## src/rtl/mini_cpu_pkg.sv

```systemverilog
// Shared constants for the mini CPU control slice: opcodes, ALU encodings,
// sequencer state encoding and field widths.
package mini_cpu_pkg;

   localparam int SEL_W      = 3;
   localparam int REG_ADDR_W = 2;
   localparam int ALU_OP_W   = 2;
   localparam int STATE_W    = 3;

   localparam logic [2:0] OP_NOP   = 3'd0;
   localparam logic [2:0] OP_LOAD  = 3'd1;
   localparam logic [2:0] OP_ADD   = 3'd2;
   localparam logic [2:0] OP_SUB   = 3'd3;
   localparam logic [2:0] OP_AND   = 3'd4;
   localparam logic [2:0] OP_STORE = 3'd5;
   localparam logic [2:0] OP_JZ    = 3'd6;
   localparam logic [2:0] OP_HALT  = 3'd7;

   localparam logic [ALU_OP_W-1:0] ALU_PASS = 2'd0;
   localparam logic [ALU_OP_W-1:0] ALU_ADD  = 2'd1;
   localparam logic [ALU_OP_W-1:0] ALU_SUB  = 2'd2;
   localparam logic [ALU_OP_W-1:0] ALU_AND  = 2'd3;

   localparam logic [STATE_W-1:0] ST_IDLE    = 3'd0;
   localparam logic [STATE_W-1:0] ST_FETCH   = 3'd1;
   localparam logic [STATE_W-1:0] ST_DECODE  = 3'd2;
   localparam logic [STATE_W-1:0] ST_EXECUTE = 3'd3;
   localparam logic [STATE_W-1:0] ST_HALT    = 3'd4;

   // Mux input 7 is reserved downstream; an instruction naming it is fatal.
   localparam logic [SEL_W-1:0] SEL_ILLEGAL = 3'd7;

   typedef enum logic [2:0] {
      CLS_NOP,
      CLS_ACC,
      CLS_STORE,
      CLS_JZ,
      CLS_HALT
   } op_class_e;

endpackage

```

## src/rtl/mini_cpu_decode.sv

```systemverilog
// Combinational instruction decoder: splits the IR into opcode class,
// operand select, ALU operation, register address and jump target.
module mini_cpu_decode
   import mini_cpu_pkg::*;
#(
   parameter int PC_W = 5
) (
   input  logic [7:0]            ir,
   output op_class_e             op_class,
   output logic [SEL_W-1:0]      sel,
   output logic [ALU_OP_W-1:0]   alu_op,
   output logic [REG_ADDR_W-1:0] reg_addr,
   output logic [PC_W-1:0]       jump_target,
   output logic                  illegal_sel
);

   logic [2:0] opcode;

   // NOTE: every output gets a default before the case so no path leaves a
   // signal unassigned, which would otherwise infer a latch.
   always_comb begin
      opcode      = ir[7:5];
      sel         = ir[2:0];
      reg_addr    = ir[4:3];
      jump_target = PC_W'(ir[4:0]);
      alu_op      = ALU_PASS;
      op_class    = CLS_NOP;
      case (opcode)
         OP_LOAD: begin
            op_class = CLS_ACC;
            alu_op   = ALU_PASS;
         end
         OP_ADD: begin
            op_class = CLS_ACC;
            alu_op   = ALU_ADD;
         end
         OP_SUB: begin
            op_class = CLS_ACC;
            alu_op   = ALU_SUB;
         end
         OP_AND: begin
            op_class = CLS_ACC;
            alu_op   = ALU_AND;
         end
         OP_STORE: op_class = CLS_STORE;
         OP_JZ:    op_class = CLS_JZ;
         OP_HALT:  op_class = CLS_HALT;
         default:  op_class = CLS_NOP;
      endcase
      illegal_sel = (op_class == CLS_ACC) && (ir[2:0] == SEL_ILLEGAL);
   end

endmodule

```

## src/rtl/mini_cpu_control.sv

```systemverilog
// Fetch/decode/execute sequencer for the 8-bit mini CPU. All outputs are
// registered. Define MINI_CPU_RETIRE_COUNT_EN to add the RetireCount output.
module mini_cpu_control
   import mini_cpu_pkg::*;
#(
   parameter int              PC_W     = 5,
   parameter logic [PC_W-1:0] RESET_PC = '0
) (
   input  logic                  Clk,
   input  logic                  Reset,
   input  logic                  Start,
   input  logic [7:0]            Instr,
   input  logic                  InstrValid,
   input  logic                  AccZero,
   output logic [PC_W-1:0]       PC,
   output logic                  InstrReq,
   output logic [SEL_W-1:0]      Sel,
   output logic [ALU_OP_W-1:0]   AluOp,
   output logic                  AccLoad,
   output logic                  RegWrite,
   output logic [REG_ADDR_W-1:0] RegAddr,
   output logic                  Halted,
   output logic                  IllegalSel
`ifdef MINI_CPU_RETIRE_COUNT_EN
   ,
   output logic [15:0]           RetireCount
`endif
);

   logic [STATE_W-1:0]    state_q,       state_d;
   logic [PC_W-1:0]       pc_q,          pc_d;
   logic [7:0]            ir_q,          ir_d;
   logic [SEL_W-1:0]      sel_q,         sel_d;
   logic [ALU_OP_W-1:0]   alu_op_q,      alu_op_d;
   logic [REG_ADDR_W-1:0] reg_addr_q,    reg_addr_d;
   logic                  instr_req_q,   instr_req_d;
   logic                  acc_load_q,    acc_load_d;
   logic                  reg_write_q,   reg_write_d;
   logic                  halted_q,      halted_d;
   logic                  illegal_sel_q, illegal_sel_d;

   op_class_e             dec_class;
   logic [SEL_W-1:0]      dec_sel;
   logic [ALU_OP_W-1:0]   dec_alu_op;
   logic [REG_ADDR_W-1:0] dec_reg_addr;
   logic [PC_W-1:0]       dec_jump_target;
   logic                  dec_illegal_sel;

   mini_cpu_decode #(
      .PC_W (PC_W)
   ) u_decode (
      .ir          (ir_q),
      .op_class    (dec_class),
      .sel         (dec_sel),
      .alu_op      (dec_alu_op),
      .reg_addr    (dec_reg_addr),
      .jump_target (dec_jump_target),
      .illegal_sel (dec_illegal_sel)
   );

   always_comb begin
      state_d       = state_q;
      pc_d          = pc_q;
      ir_d          = ir_q;
      sel_d         = sel_q;
      alu_op_d      = alu_op_q;
      reg_addr_d    = reg_addr_q;
      illegal_sel_d = illegal_sel_q;

      case (state_q)
         ST_IDLE: begin
            if (Start) state_d = ST_FETCH;
         end
         ST_FETCH: begin
            if (InstrValid) begin
               ir_d    = Instr;
               state_d = ST_DECODE;
            end
         end
         ST_DECODE: begin
            if (dec_class == CLS_HALT) begin
               state_d = ST_HALT;
            end else if (dec_illegal_sel) begin
               // Sel keeps its old value so input 7 never reaches the mux.
               illegal_sel_d = 1'b1;
               state_d       = ST_HALT;
            end else begin
               state_d = ST_EXECUTE;
               if (dec_class == CLS_ACC) begin
                  sel_d    = dec_sel;
                  alu_op_d = dec_alu_op;
               end
               if (dec_class == CLS_STORE) reg_addr_d = dec_reg_addr;
            end
         end
         ST_EXECUTE: begin
            if (dec_class == CLS_JZ && AccZero) pc_d = dec_jump_target;
            else                               pc_d = pc_q + PC_W'(1);
            state_d = ST_FETCH;
         end
         ST_HALT: state_d = ST_HALT;
         default: state_d = ST_IDLE;
      endcase

      // Strobes are registered from the next state so they line up exactly
      // with the cycle the FSM spends in FETCH / EXECUTE / HALT.
      instr_req_d = (state_d == ST_FETCH);
      acc_load_d  = (state_d == ST_EXECUTE) && (dec_class == CLS_ACC);
      reg_write_d = (state_d == ST_EXECUTE) && (dec_class == CLS_STORE);
      halted_d    = halted_q || (state_d == ST_HALT);
   end

   // NOTE: sequential state uses non-blocking assignments only, so every
   // flop samples the pre-edge value of its neighbours.
   always_ff @(posedge Clk or posedge Reset) begin
      if (Reset) begin
         state_q       <= ST_IDLE;
         pc_q          <= RESET_PC;
         ir_q          <= '0;
         sel_q         <= '0;
         alu_op_q      <= ALU_PASS;
         reg_addr_q    <= '0;
         instr_req_q   <= 1'b0;
         acc_load_q    <= 1'b0;
         reg_write_q   <= 1'b0;
         halted_q      <= 1'b0;
         illegal_sel_q <= 1'b0;
      end else begin
         state_q       <= state_d;
         pc_q          <= pc_d;
         ir_q          <= ir_d;
         sel_q         <= sel_d;
         alu_op_q      <= alu_op_d;
         reg_addr_q    <= reg_addr_d;
         instr_req_q   <= instr_req_d;
         acc_load_q    <= acc_load_d;
         reg_write_q   <= reg_write_d;
         halted_q      <= halted_d;
         illegal_sel_q <= illegal_sel_d;
      end
   end

   assign PC         = pc_q;
   assign InstrReq   = instr_req_q;
   assign Sel        = sel_q;
   assign AluOp      = alu_op_q;
   assign AccLoad    = acc_load_q;
   assign RegWrite   = reg_write_q;
   assign RegAddr    = reg_addr_q;
   assign Halted     = halted_q;
   assign IllegalSel = illegal_sel_q;

`ifdef MINI_CPU_RETIRE_COUNT_EN
   logic [15:0] retire_count_q, retire_count_d;

   always_comb begin
      retire_count_d = retire_count_q;
      if (state_q == ST_EXECUTE && retire_count_q != 16'hFFFF)
         retire_count_d = retire_count_q + 16'd1;
   end

   always_ff @(posedge Clk or posedge Reset) begin
      if (Reset) retire_count_q <= '0;
      else       retire_count_q <= retire_count_d;
   end

   assign RetireCount = retire_count_q;
`endif

endmodule

```

## config.mk

```make
export PLATFORM = asap7
export DESIGN_NAME = mini_cpu_control
export DESIGN_NICKNAME = d
export VERILOG_FILES = /design/src/rtl/mini_cpu_pkg.sv /design/src/rtl/mini_cpu_decode.sv /design/src/rtl/mini_cpu_control.sv
export SDC_FILE = /design/constraint.sdc
export NUM_CORES = 1
export LEC_CHECK = 0
export ABC_AREA = 1
export BUFFER_PORTS_ARGS = -buffer_cell BUFx2_ASAP7_75t_R
export CAP_MARGIN = 5
export CORE_MARGIN = 1.5
export CORE_UTILIZATION = 60
export CORNER = BC
export DETAILED_ROUTE_END_ITERATION = 10
export GPL_ROUTABILITY_DRIVEN = 0
export PLACE_DENSITY = 0.92
export SYNTH_ARGS = -nofsm -noshare
export SYNTH_HDL_FRONTEND = slang
export SYNTH_SLANG_ARGS = --single-unit
```

## constraint.sdc

```tcl
# times in ps, capacitances in fF
create_clock -name Clk -period 325 [get_ports Clk]
set_input_delay 32.5 -clock Clk [delete_from_list [all_inputs] [get_ports Clk]]
set_output_delay 32.5 -clock Clk [all_outputs]
set_load 0.5 [all_outputs]
```

; Yosys cells after proc, flatten, opt, wreduce, memory -nomap -nowiden
; Cells that the tools add are included.
[op_classes]
add_sub_neg = 1
n_reduce_logical = 11
n_eq_ne = 19
muxes = 8
bitwise_logic = 2
[op_table]
columns = operator, count
row1 = equality test 3 bit (second input constant), 8
row2 = equality test 3 x 2 -> 1 bit (second input constant), 7
row3 = one-hot mux 3 bit (5 select lines), 1
row4 = equality test 3 x 1 -> 1 bit (second input constant), 4
row5 = 2-to-1 mux 3 bit, 4
row6 = one-hot mux 3 bit (4 select lines), 1
row7 = AND reduction 4 bit, 2
row8 = one-hot mux 2 bit (3 select lines), 1
row9 = adder 5 x 1 -> 5 bit (second input constant), 1
row10 = 2-to-1 mux 5 bit, 1
row11 = logical AND 1 bit, 4
row12 = OR reduction 4 bit, 1
row13 = zero test 3 bit, 1
row14 = AND reduction 3 bit, 1
row15 = inverter 1 bit, 2
row16 = AND reduction 2 bit, 1
row17 = logical OR 1 bit, 1
[word_totals]
regBits = 28
out_inout_bits = 17
inputBits = 13

; Longest topological paths before layout
; Gate-level depths: netlist of the first run.
[depth]
depth_word = 10
ltp_mapped = 7
ltp_nobuf = 7

; Modules after synthesis
; A second synthesis of the first run with hierarchy kept.
[unflattened]
cells_unflattened = 195
area_unflattened_um2 = 26.317
[by_module_without_submodules]
columns = mod, cells_per_inst, area_per_inst_um2, n_inst
row1 = mini_cpu_control, 169, 23.605, 1
row2 = mini_cpu_decode, 26, 2.712, 1

; Worst setup path after synthesis of the first run
; Ideal clock, no wire load.
[synth_path]
kind = register -> register
start = reg state_q[1]
end = reg sel_q[1] (netlist: Sel[1])
t_arrival_ps = 149.7
slack_ps = 160.4
n_path_buf = 1
t_required_ps = 310.0
setup_ps = 15.0
stages_incl_launch_ff = 7
path_cell_list = DFFASRHQNx1 INVx1 AND3x2 AND4x1 BUFx6f NAND2x2 NAND2x2
[synth_between]
elab_chain_len = 2
[synth_rtl]
columns = element, line
row1 = from (decl), mini_cpu_control.sv:30  ; logic [STATE_W-1:0] state_q, state_d;
row2 = from (signal assigned), mini_cpu_control.sv:129  ; state_q <= state_d;
row3 = equality test 3 x 2 -> 1 bit, mini_cpu_control.sv:70  ; case (state_q)
row4 = AND reduction 4 bit (no source line), -
row5 = to (signal assigned), mini_cpu_control.sv:132  ; sel_q <= sel_d;
row6 = to (decl), mini_cpu_control.sv:33  ; logic [SEL_W-1:0] sel_q, sel_d;
; Every way passes these cells.
; A chain may end at the register's enable or synchronous reset.

; Worst setup path in the final report of the first run
[layout_path]
start = reg ir_q[5]
end = reg sel_q[2] (netlist: Sel[2])
[layout_between]
elab_chain_len = 7
elab_cells_between_ends = 15
[layout_rtl]
columns = element, line
row1 = from (decl), mini_cpu_control.sv:32  ; logic [7:0] ir_q, ir_d;
row2 = from (signal assigned), mini_cpu_control.sv:131  ; ir_q <= ir_d;
row3 = "equality test 3 x 1 -> 1 bit, or another cell as far along", mini_cpu_decode.sv:28  ; case (opcode)
row4 = OR reduction 4 bit (no source line), -
row5 = one-hot mux 3 bit (4 select lines) *, mini_cpu_decode.sv:28
row6 = equality test 3 x 1 -> 1 bit, "mini_cpu_decode.sv:50, mini_cpu_control.sv:89"
row7 = logical AND 1 bit, mini_cpu_decode.sv:50  ; illegal_sel = (op_class == CLS_ACC) && (ir[2:0] == SEL_ILLEGAL);
row8 = inverter 1 bit (no source line), -
row9 = AND reduction 4 bit (no source line) *, -
; Every way passes the cells marked *; elsewhere a longest branch is shown, timed or not.

==> impl_metrics.csv, run 1 <==
group,metric,value,unit
run_status,status,"finished clean",
timing,period_share,62.8,%
clock_network,cts_root_buffer,"BUFx2",
global_route,overflow,0,
layout,final-seq-area,10.6,µm²
synth,synth.distinct_cells,28,
layout,diodes,0,
floorplanning,fp.dieW,9.11,µm
timing,hold_viol_final,0,
clock_network,cts_tree,"done",
layout,syn2layout_area_growth,18.0,%
run,maxCapViolCount,0,
timing,skew,3.42,ps
route,vias,1393,
timing,setup_viol,0,
route,wl_m4,31,µm
pwr,p_leak,12.0,nW
floorplanning,start_util,62.3,%
clock_network,clock_sinks,28,
timing,worst_pin_slew,167,ps
route,drc_errors,0,
timing,report.final.slew_viol_count,0,
clock_network,clk_latency,38,ps
floorplanning,die_h,9.11,µm
clock_network,cts.clk_slew.worst_paths,33,ps
pwr,clkPwrFrac,10.0,%
place,dp_cells,250,
synth,ys.warnings.count,1,
floorplanning,ioPinCount,30,
critical_path,cp.arrival,229,ps
global_route,first_global_vias,1349,
timing,rsz0062_at_grt,"false",
clock_network,hold_buffers,0,
critical_path,crit_path_end_kind,"flip-flop",
critical_path,crit_type,"reg -> reg",
clock_network,numCtsBuffers,3,
floorplanning,rows,22,
pwr,seqPwrFrac,42.3,%
route,drtIter0Drc,58,
synth,ys_ff_latch,28,
floorplanning,die_area,82.9,µm²
layout,layout.cells.non_filler,254,
synth,syn_avg_cell_area,0.143,µm²
place,dp_slack,128,ps
route,ant_nets,0,
critical_path,critPathLaunchType,"flip-flop",
route,wirelength,331,µm
layout,fillerInstances,189,
route,wl_per_cell,1.30,µm
pwr,powerDensity,24300,nW/µm²
clock_network,clockBufferDepth,2,
timing,fin_tns_setup,0,ps
synth,syn_inst,157,
layout,multi_input_area,9.21,µm²
critical_path,critPathMaxFanout,6,
layout,layout.nets,224,
synth,seq_area_frac_synth,47.4,%
floorplanning,core_area,35.9,µm²
pwr,p_int,372,µW
clock_network,postCtsSetupRepairBufs,0,
timing,fin_ws,121,ps
pwr,p_switching,268,µW
clock_network,cts_max_level,1,
pwr,netSwitchingFraction,41.9,%
critical_path,cp_data_required_time,350,ps
route,route.m3.wl,162,µm
place,port_buffers,29,
timing,max_freq,4900,MHz
layout,drive_gt1_share,27.6,%
global_route,grt_pass1_wl,562,µm
global_route,grtUsageTotal,5.38,%
synth,syn_area,22.4,µm²
global_route,grt_max_degree,29,
route,via_per_inst,5.48,
route,route.layer.m2.wl,118,µm
worst_hold_path,hp-class,"in -> reg",
pwr,ir_worst_vdd,0.00632,V
route,drt_pass1_iterations,2,
timing,max_slew_margin,47.9,%
place,place.detailed.hpwl,278,µm
pwr,power_frac_comb,47.7,%
timing,finalCriticalPeriod,204,ps
clock_network,cts_resized,0,
[layout by cell type, fill, tap and decap left out]
master / n
AND2x2: 3
AND3x1: 3
AND3x2: 1
AND4x1: 2
AO21x1: 14
AO32x1: 1
AOI21x1: 4
AOI22x1: 2
BUFx2: 32
BUFx8: 1
DFFASRHQNx1: 28
INVx1: 28
INVx2: 2
INVx3: 3
NAND2x1: 8
NAND2x2: 7
NAND3x1: 2
NOR2x1: 22
NOR2x2: 2
NOR3x1: 1
OA21x2: 3
OAI21x1: 7
OR2x2: 2
OR4x2: 1
OR5x1: 1
TIEHIx1: 28
XOR2x1: 1
XOR2x2: 1
[logic make-up (layout without fill, tap and decap cells)]
kind of cell | Yosys count | in the layout | synth area share (%)
AND/OR/NAND/NOR | 55 | 55 | 25.3
buffers and inverters | 40 | 66 | 11.2
AO/OA/AOI/OAI | 31 | 31 | 14.4
flip-flops | 28 | 28 | 47.4
XOR/XNOR | 2 | 2 | 1.50
other | 1 | 28 | 0.195
[per-stage QoR]
| step | hold WS, ps | power (mW) | util [%] | cell area (µm²) |
|---|---|---|---|---|
| after floorplan | 35.4 | 0.551 | - | 23.6 |
| after global placement | 37.1 | 0.578 | 72.4 | 26.0 |
| after detailed placement | 37.3 | 0.583 | 72.4 | 26.0 |
| after CTS | 3.19 | 0.644 | 73.5 | 26.4 |
| after global routing | 1.29 | 0.665 | 73.5 | 26.4 |
| final | 3.47 | 0.640 | 73.5 | 26.4 |
[routing by layer]
| metal | vias to the layer above | GRT usage (%) | share of wire (%) |
|---|---|---|---|
| M1 | 556 | - | - |
| M2 | 741 | 11.5 | 36 |
| M3 | 77 | 10.7 | 49 |
| M4 | 19 | 2.04 | 9.4 |
| M5 | 0 | 2.12 | 5.4 |
| M6 | 0 | 0 | 0 |
| M7 | - | 0 | 0 |
[final timing paths]
| path | startpoint | to | slack, ps | cells after the start |
|---|---|---|---|---|
| max | ir_q[5] | Sel[2] | 121 | 5 |
| min | Instr[1] | ir_q[1] | 3 | 2 |
| max reg2reg | ir_q[5] | Sel[2] | 121 | 5 |
| min reg2reg | Halted | Halted | 38 | 1 |
| max in group asynchronous | Reset | ir_q[4] | 265 | 2 |
| min in group asynchronous | Reset | Sel[0] | 30 | 2 |
[cell usage after synthesis, drive strengths merged]
library cell / number / share of area [%]
AND4: 2 / 0.91
AND3: 4 / 1.6
TIEHI: 1 / 0.20
OA21: 3 / 1.4
AND2: 3 / 1.2
DFFASRHQN: 28 / 47
INV: 33 / 7.0
OAI21: 7 / 3.6
AOI22: 2 / 1.3
OR2: 2 / 0.78
AOI21: 4 / 2.1
AO21: 14 / 5.5
AO32: 1 / 0.52
NOR3: 1 / 0.72
NAND2: 15 / 7.7
NAND3: 2 / 1.4
NOR2: 24 / 9.9
OR4: 1 / 0.52
OR5: 1 / 0.52
BUF: 7 / 4.2
XOR2: 2 / 1.5
[cell type report]
type,instances,area share [%]
Multi-Input combinational cell,88,34.9
Tie cell,28,4.64
Sequential cell,28,40.2
Inverter,33,5.91
Clock buffer,4,1.49
Tap cell,44,4.86
Timing Repair Buffer,29,8.01
[state kept, by name, indices dropped and copies added (netlist names)]
name / cells
ir_q: 8
PC: 5
Sel: 3
state_q: 3
AluOp: 2
RegAddr: 2
AccLoad: 1
Halted: 1
IllegalSel: 1
InstrReq: 1
RegWrite: 1
[critical path: stages, from the launching register on]
cell	delay [ps]
DFFASRHQNx1	73
NAND2x2	25
XOR2x1	18
AND4x1	51
NAND2x2	13
NAND2x2	9
[power groups by stage]
stage	sequential (mW)	clock, mW	combinational, mW
final	0.271	0.0642	0.306
after CTS	0.271	0.0646	0.309
after global placement	0.274	0	0.304
after floorplan	0.249	0	0.303
after detailed placement	0.275	0	0.308
after global routing	0.275	0.0674	0.322
Note: power is estimated with default switching activity, not from simulation.
==> run 2: changes to the inputs <==
- ABC_AREA: 1 -> 0
- CORE_UTILIZATION: 60 -> 56
- PLACE_DENSITY: 0.92 -> 0.87
- clock period: 325 -> 212 ps (I/O delays scaled with it)
==> run 2 against run 1 <==
Die area increased by 2.0%. Synthesized area is 3.8% lower. Total power grew 56%. Sequential share of layout area rose by 0.59 points. Highest routed layer unchanged. Critical path depth fell by 1. Hold slack better by 2.9 ps.
==> impl_metrics.csv, run 2 <==
group,metric,value,unit
critical_path,cp_data_required_time,237,ps
timing,hold_slack,6.41,ps
global_route,grt_pass1_wl,650,µm
layout,final_util,71.2,%
pwr,powerDensity,38300,nW/µm²
pwr,seqPwrFrac,44.5,%
synth,synthFlopType,"DFFASRHQNx1",
critical_path,critPathMaxFanout,13,
clock_network,clockBufferDepth,2,
synth,seq_area_frac_synth,49.3,%
timing,max_slew_margin,46.1,%
place,place.detailed.hpwl,327,µm
timing,skew,3.30,ps
critical_path,cp-startpoint,"state_q[2]",
floorplanning,rows,22,
worst_hold_path,min_from,"Instr[7]",
route,via_per_inst,6.02,
synth,yosysTopAreaCell,"DFFASRHQNx1",
worst_hold_path,hold_depth,3,
global_route,grtUsageTotal,5.65,%
route,ant_nets,0,
timing,report.final.slew_viol_count,0,
synth,ys_top_cells_by_area,"DFFASRHQNx1 49%, OA21x2 6.6%, INVx1 5.1%, NAND2x1 4.5%, AO21x1 3.3%",
route,vias,1498,
run,maxCapViolCount,0,
floorplanning,start_util,58.9,%
synth,yosysTopAreaCellShare,49.3,%
timing,setup_viol,0,
layout,diodes,0,
layout,largest_register_ff_count,8,
critical_path,critPathLaunchType,"flip-flop",
clock_network,numCtsBuffers,3,
global_route,overflow,0,
clock_network,clk_latency,37,ps
pwr,p_switching,389,µW
route,drt_pass1_iterations,3,
timing,finalCriticalPeriod,179,ps
pwr,netSwitchingFraction,39.1,%
layout,syn2layout_area_growth,20.9,%
clock_network,cts_tree,"done",
pwr,ir_worst_vdd,0.0116,V
route,drc_errors,0,
timing,period_share,84.6,%
floorplanning,die_h,9.20,µm
pwr,clkPwrFrac,7.4,%
critical_path,crit_type,"reg -> reg",
synth,syn_inst,147,
synth,synthArstFlopShare,100,%
layout,drive_gt1_share,36.1,%
critical_path,r2r_cells,4,
synth,synth_most_common_cell,"DFFASRHQNx1",
run_status,status,"finished clean",
clock_network,cts.clk_slew.worst_paths,31,ps
place,port_buffers,29,
timing,hold_viol_final,0,
timing,rsz0062_at_grt,"false",
global_route,first_global_vias,1457,
timing,worst_pin_slew,173,ps
layout,final_cell_mix,"36 x BUFx2, 28 x DFFASRHQNx1, 28 x TIEHIx1",
pwr,p_int,607,µW
synth,synth.distinct_cells,32,
synth,synth_common_cells,"28 x DFFASRHQNx1, 25 x INVx1, 14 x OA21x2, 11 x NAND2x1, 8 x AO21x1",
floorplanning,fp.dieW,9.20,µm
layout,final_common_cell,"BUFx2",
critical_path,crit_path_end_kind,"flip-flop",
route,wl_per_cell,1.60,µm
pwr,power_frac_comb,48.0,%
clock_network,clock_sinks,28,
timing,max_freq,5580,MHz
layout,layout.nets,220,
floorplanning,die_area,84.6,µm²
clock_network,cts_root_buffer,"BUFx2",
synth,ys.warnings.count,1,
synth,ys_ff_latch,28,
critical_path,r2r_start,"state_q[2]",
route,wirelength,398,µm
floorplanning,core_area,36.6,µm²
critical_path,cp.arrival,204,ps
global_route,grt_max_degree,29,
layout,final_cell_area,26.0,µm²
layout,largest-register,"ir_q",
timing,fin_tns_setup,0,ps
worst_hold_path,hp-class,"in -> reg",
pwr,p_leak,12.2,nW
clock_network,cts_max_level,1,
place,place_area,25.5,µm²
floorplanning,ioPinCount,30,
synth,syn_avg_cell_area,0.146,µm²
route,drtIter0Drc,23,
clock_network,cts_resized,0,
synth,syn_area,21.5,µm²
run 2: cell types whose count changed after synthesis, sizes merged, moves of 3 or more:
cell,before,now
OR2,2,7
AO21,14,8
OAI21,7,0
INV,33,27
NAND2,15,12
AND2,3,6
NOR2,24,6
AND3,4,7
OR3,0,5
OA21,3,14
run 2: path summary, 6_finish.rpt:
check                              to  slack (ps)
min in group asynchronous  RegAddr[0]          20
min reg2reg                  AluOp[0]          39
min                           ir_q[7]           6
max reg2reg                   ir_q[1]          33
max in group asynchronous     ir_q[6]         160
max                           ir_q[1]          33
run 2: metal layers:
metal	track usage, %	share of wire [%]	wire length, µm	vias to the layer above
M1	-	-	-	571
M7	0	0	0	-
M6	0	0	0	0
M3	12.5	53	209	101
M4	1.89	9.8	39	19
M5	1.71	3.5	14	0
M2	11.2	34	135	807
run 2: stage by stage:
stage | setup WS [ps] | std cells | power [mW]
2_1_floorplan | 59.0 | 174 | 0.843
3_3_place_gp | 41.3 | 242 | 0.913
3_5_place_dp | 38.5 | 242 | 0.928
4_1_cts | 33.3 | 249 | 0.999
5_1_grt | 28.3 | 249 | 1.03
6_report | 32.7 | 249 | 0.996
run 2: timing repair:
action | 4_1_cts | 5_1_grt
endpoints found under the hold margin | 4 | 0
hold buffers | 4 | 0
setup buffers | 0 | 0
run 2: power by group through the flow:
stage          registers (mW)  clock network [mW]  logic (mW)
5_1_grt                 0.450              0.0795       0.500
3_3_place_gp            0.446                   0       0.466
2_1_floorplan           0.404                   0       0.439
4_1_cts                 0.443              0.0752       0.480
6_report                0.444              0.0741       0.478
3_5_place_dp            0.450                   0       0.478
run 2: worst max-delay path: stages, from the launching register on:
cell and delay, ps:
DFFASRHQNx1 61, INVx1 15, OR3x1 50, INVx2 20, OA21x2 19
run 2: cells by family (layout without fill, tap and decap cells):
family,after synthesis,in the layout,share of synthesized area (%)
AO/OA/AOI/OAI,38,38,20.3
buffers and inverters,32,63,8.33
other,1,28,0.203
XOR/XNOR,2,2,1.56
flip-flops,28,28,49.3
AND/OR/NAND/NOR,46,46,20.3
run 2: layout make-up:
type,count,area (µm²)
tap,44,1.28
multi-input combinational,86,9.07
timing repair buffer,33,2.41
tie,28,1.22
fill,212,10.5
clock buffer,3,0.219
inverter,27,1.21
sequential,28,10.6
==> run 3: changes to the inputs <==
- clock period: 212 -> 185 ps (I/O delays scaled with it)
==> run 3 against run 2 <==
Clock-buffer cell count unchanged. Sequential share of layout area down 1.0 points. Cell count increased by 3.2%.
==> impl_metrics.csv, run 3 (synthesized netlist as in run 2, its figures left out) <==
group,metric,value,unit
floorplanning,die_h,9.20,µm
timing,report.final.slew_viol_count,0,
route,drt_pass1_iterations,2,
layout,final_common_cell,"BUFx2",
clock_network,numCtsBuffers,3,
pwr,power,1.18,mW
worst_hold_path,min_from,"Instr[5]",
layout,drive_gt1_share,38.5,%
critical_path,r2r_setup_slack,19,ps
clock_network,cts_max_level,1,
clock_network,cts_resized,0,
place,place.detailed.hpwl,346,µm
critical_path,critical_path.endpoint,"PC[4]",
clock_network,clk_latency,37,ps
place,dp_cells,249,
layout,fillerInstances,187,
timing,max_slew_margin,71.6,%
critical_path,crit_path_end_kind,"flip-flop",
timing,max_freq,6010,MHz
timing,worst_pin_slew,90.8,ps
global_route,grt_pass1_wl,674,µm
route,via_per_inst,5.99,
floorplanning,fp.dieW,9.20,µm
worst_hold_path,hp-class,"in -> reg",
critical_path,cp_data_required_time,208,ps
clock_network,cts_tree,"done",
floorplanning,rows,22,
global_route,overflow,0,
critical_path,crit_type,"reg -> reg",
timing,setup_viol,0,
route,vias,1539,
floorplanning,start_util,58.9,%
timing,fin_tns_setup,0,ps
route,drc_errors,0,
critical_path,cp-startpoint,"ir_q[5]",
critical_path,r2r_start,"ir_q[5]",
route,drtIter0Drc,62,
layout,diodes,0,
floorplanning,core_area,36.6,µm²
layout,syn2layout_area_growth,24.1,%
clock_network,clockBufferDepth,2,
timing,finalCriticalPeriod,166,ps
clock_network,postCtsSetupRepairBufs,0,
timing,hold_viol_final,0,
pwr,powerDensity,44000,nW/µm²
floorplanning,die_area,84.6,µm²
place,port_buffers,29,
floorplanning,ioPinCount,30,
clock_network,cts_root_buffer,"BUFx2",
timing,rsz0062_at_grt,"false",
clock_network,clock_sinks,28,
critical_path,r2r_cells,4,
critical_path,critPathLaunchType,"flip-flop",
route,wirelength,410,µm
layout,layout.cells.non_filler,257,
run,maxCapViolCount,0,
route,wl_per_cell,1.60,µm
critical_path,r2r-end,"PC[4]",
layout,largest-register,"ir_q",
layout,largest_register_ff_count,8,
layout,layout.nets,228,
layout,final_cell_mix,"37 x BUFx2, 28 x DFFASRHQNx1, 28 x TIEHIx1",
global_route,grt_max_degree,16,
global_route,grtUsageTotal,6.03,%
critical_path,critPathMaxFanout,8,
route,ant_nets,0,
critical_path,cp.arrival,190,ps
timing,skew,3.52,ps
global_route,first_global_vias,1526,
pwr,p_leak,12.8,nW
timing,period_share,89.9,%
clock_network,cts.clk_slew.worst_paths,32,ps
pwr,ir_worst_vdd,0.0113,V
run_status,status,"finished clean",
run 3: cell count changes in the layout (fill, tap and decap cells not counted), sizes merged:
cell and change:
BUF +8
run 3: worst min-delay path by stage:
stage | endpoint | slack (ps) | depth (start not counted)
after CTS | ir_q[5] | 3 | 3
final | ir_q[5] | 3 | 3
after global routing | ir_q[7] | 0.6 | 3
after detailed placement | ir_q[4] | 35 | 2
after global placement | ir_q[0] | 35 | 2
after floorplan | ir_q[6] | 23 | 1
run 3: where the power goes:
| group | switching (mW) | internal, mW |
|---|---|---|
| Combinational | 0.295 | 0.320 |
| Clock | 0.0633 | 0.0224 |
| Sequential | 0.0946 | 0.380 |
| Total | 0.453 | 0.723 |
run 3: area by class of cell:
cell class | instances | area (µm²) | area share, %
clock buffer | 3 | 0.219 | 0.819
multi-input combinational | 86 | 9.07 | 34.0
tap | 44 | 1.28 | 4.80
tie | 28 | 1.22 | 4.59
sequential | 28 | 10.6 | 39.7
timing repair buffer | 41 | 3.09 | 11.6
inverter | 27 | 1.21 | 4.53
run 3: timing repair:
action,in CTS,in global routing
hold endpoints to repair,18,0
hold buffers,5,0
setup endpoints to repair,0,0
run 3: critical path, stage by stage (launching register included):
cell and delay, ps:
DFFASRHQNx1 67, AND2x2 28, AO21x1 19, OA33x2 28, OAI22x1 10
run 3: layer usage:
metal | vias up | wire [µm] | track usage (%)
M7 | - | 0 | 0
M4 | 22 | 45 | 1.89
M6 | 0 | 0 | 0
M1 | 588 | - | -
M2 | 829 | 131 | 12.0
M3 | 100 | 217 | 13.2
M5 | 0 | 15 | 2.01
run 3: stage by stage:
step | hold slack [ps] | setup WS, ps | instance area (µm²) | util [%]
after detailed placement | 35.0 | 21.8 | 26.1 | 71.5
after floorplan | 23.4 | 32.0 | 22.7 | -
after global routing | 0.577 | 11.0 | 26.7 | 73.0
after CTS | 2.70 | 18.1 | 26.7 | 73.0
final | 3.11 | 18.7 | 26.7 | 73.0
after global placement | 34.8 | 26.8 | 26.1 | 71.5
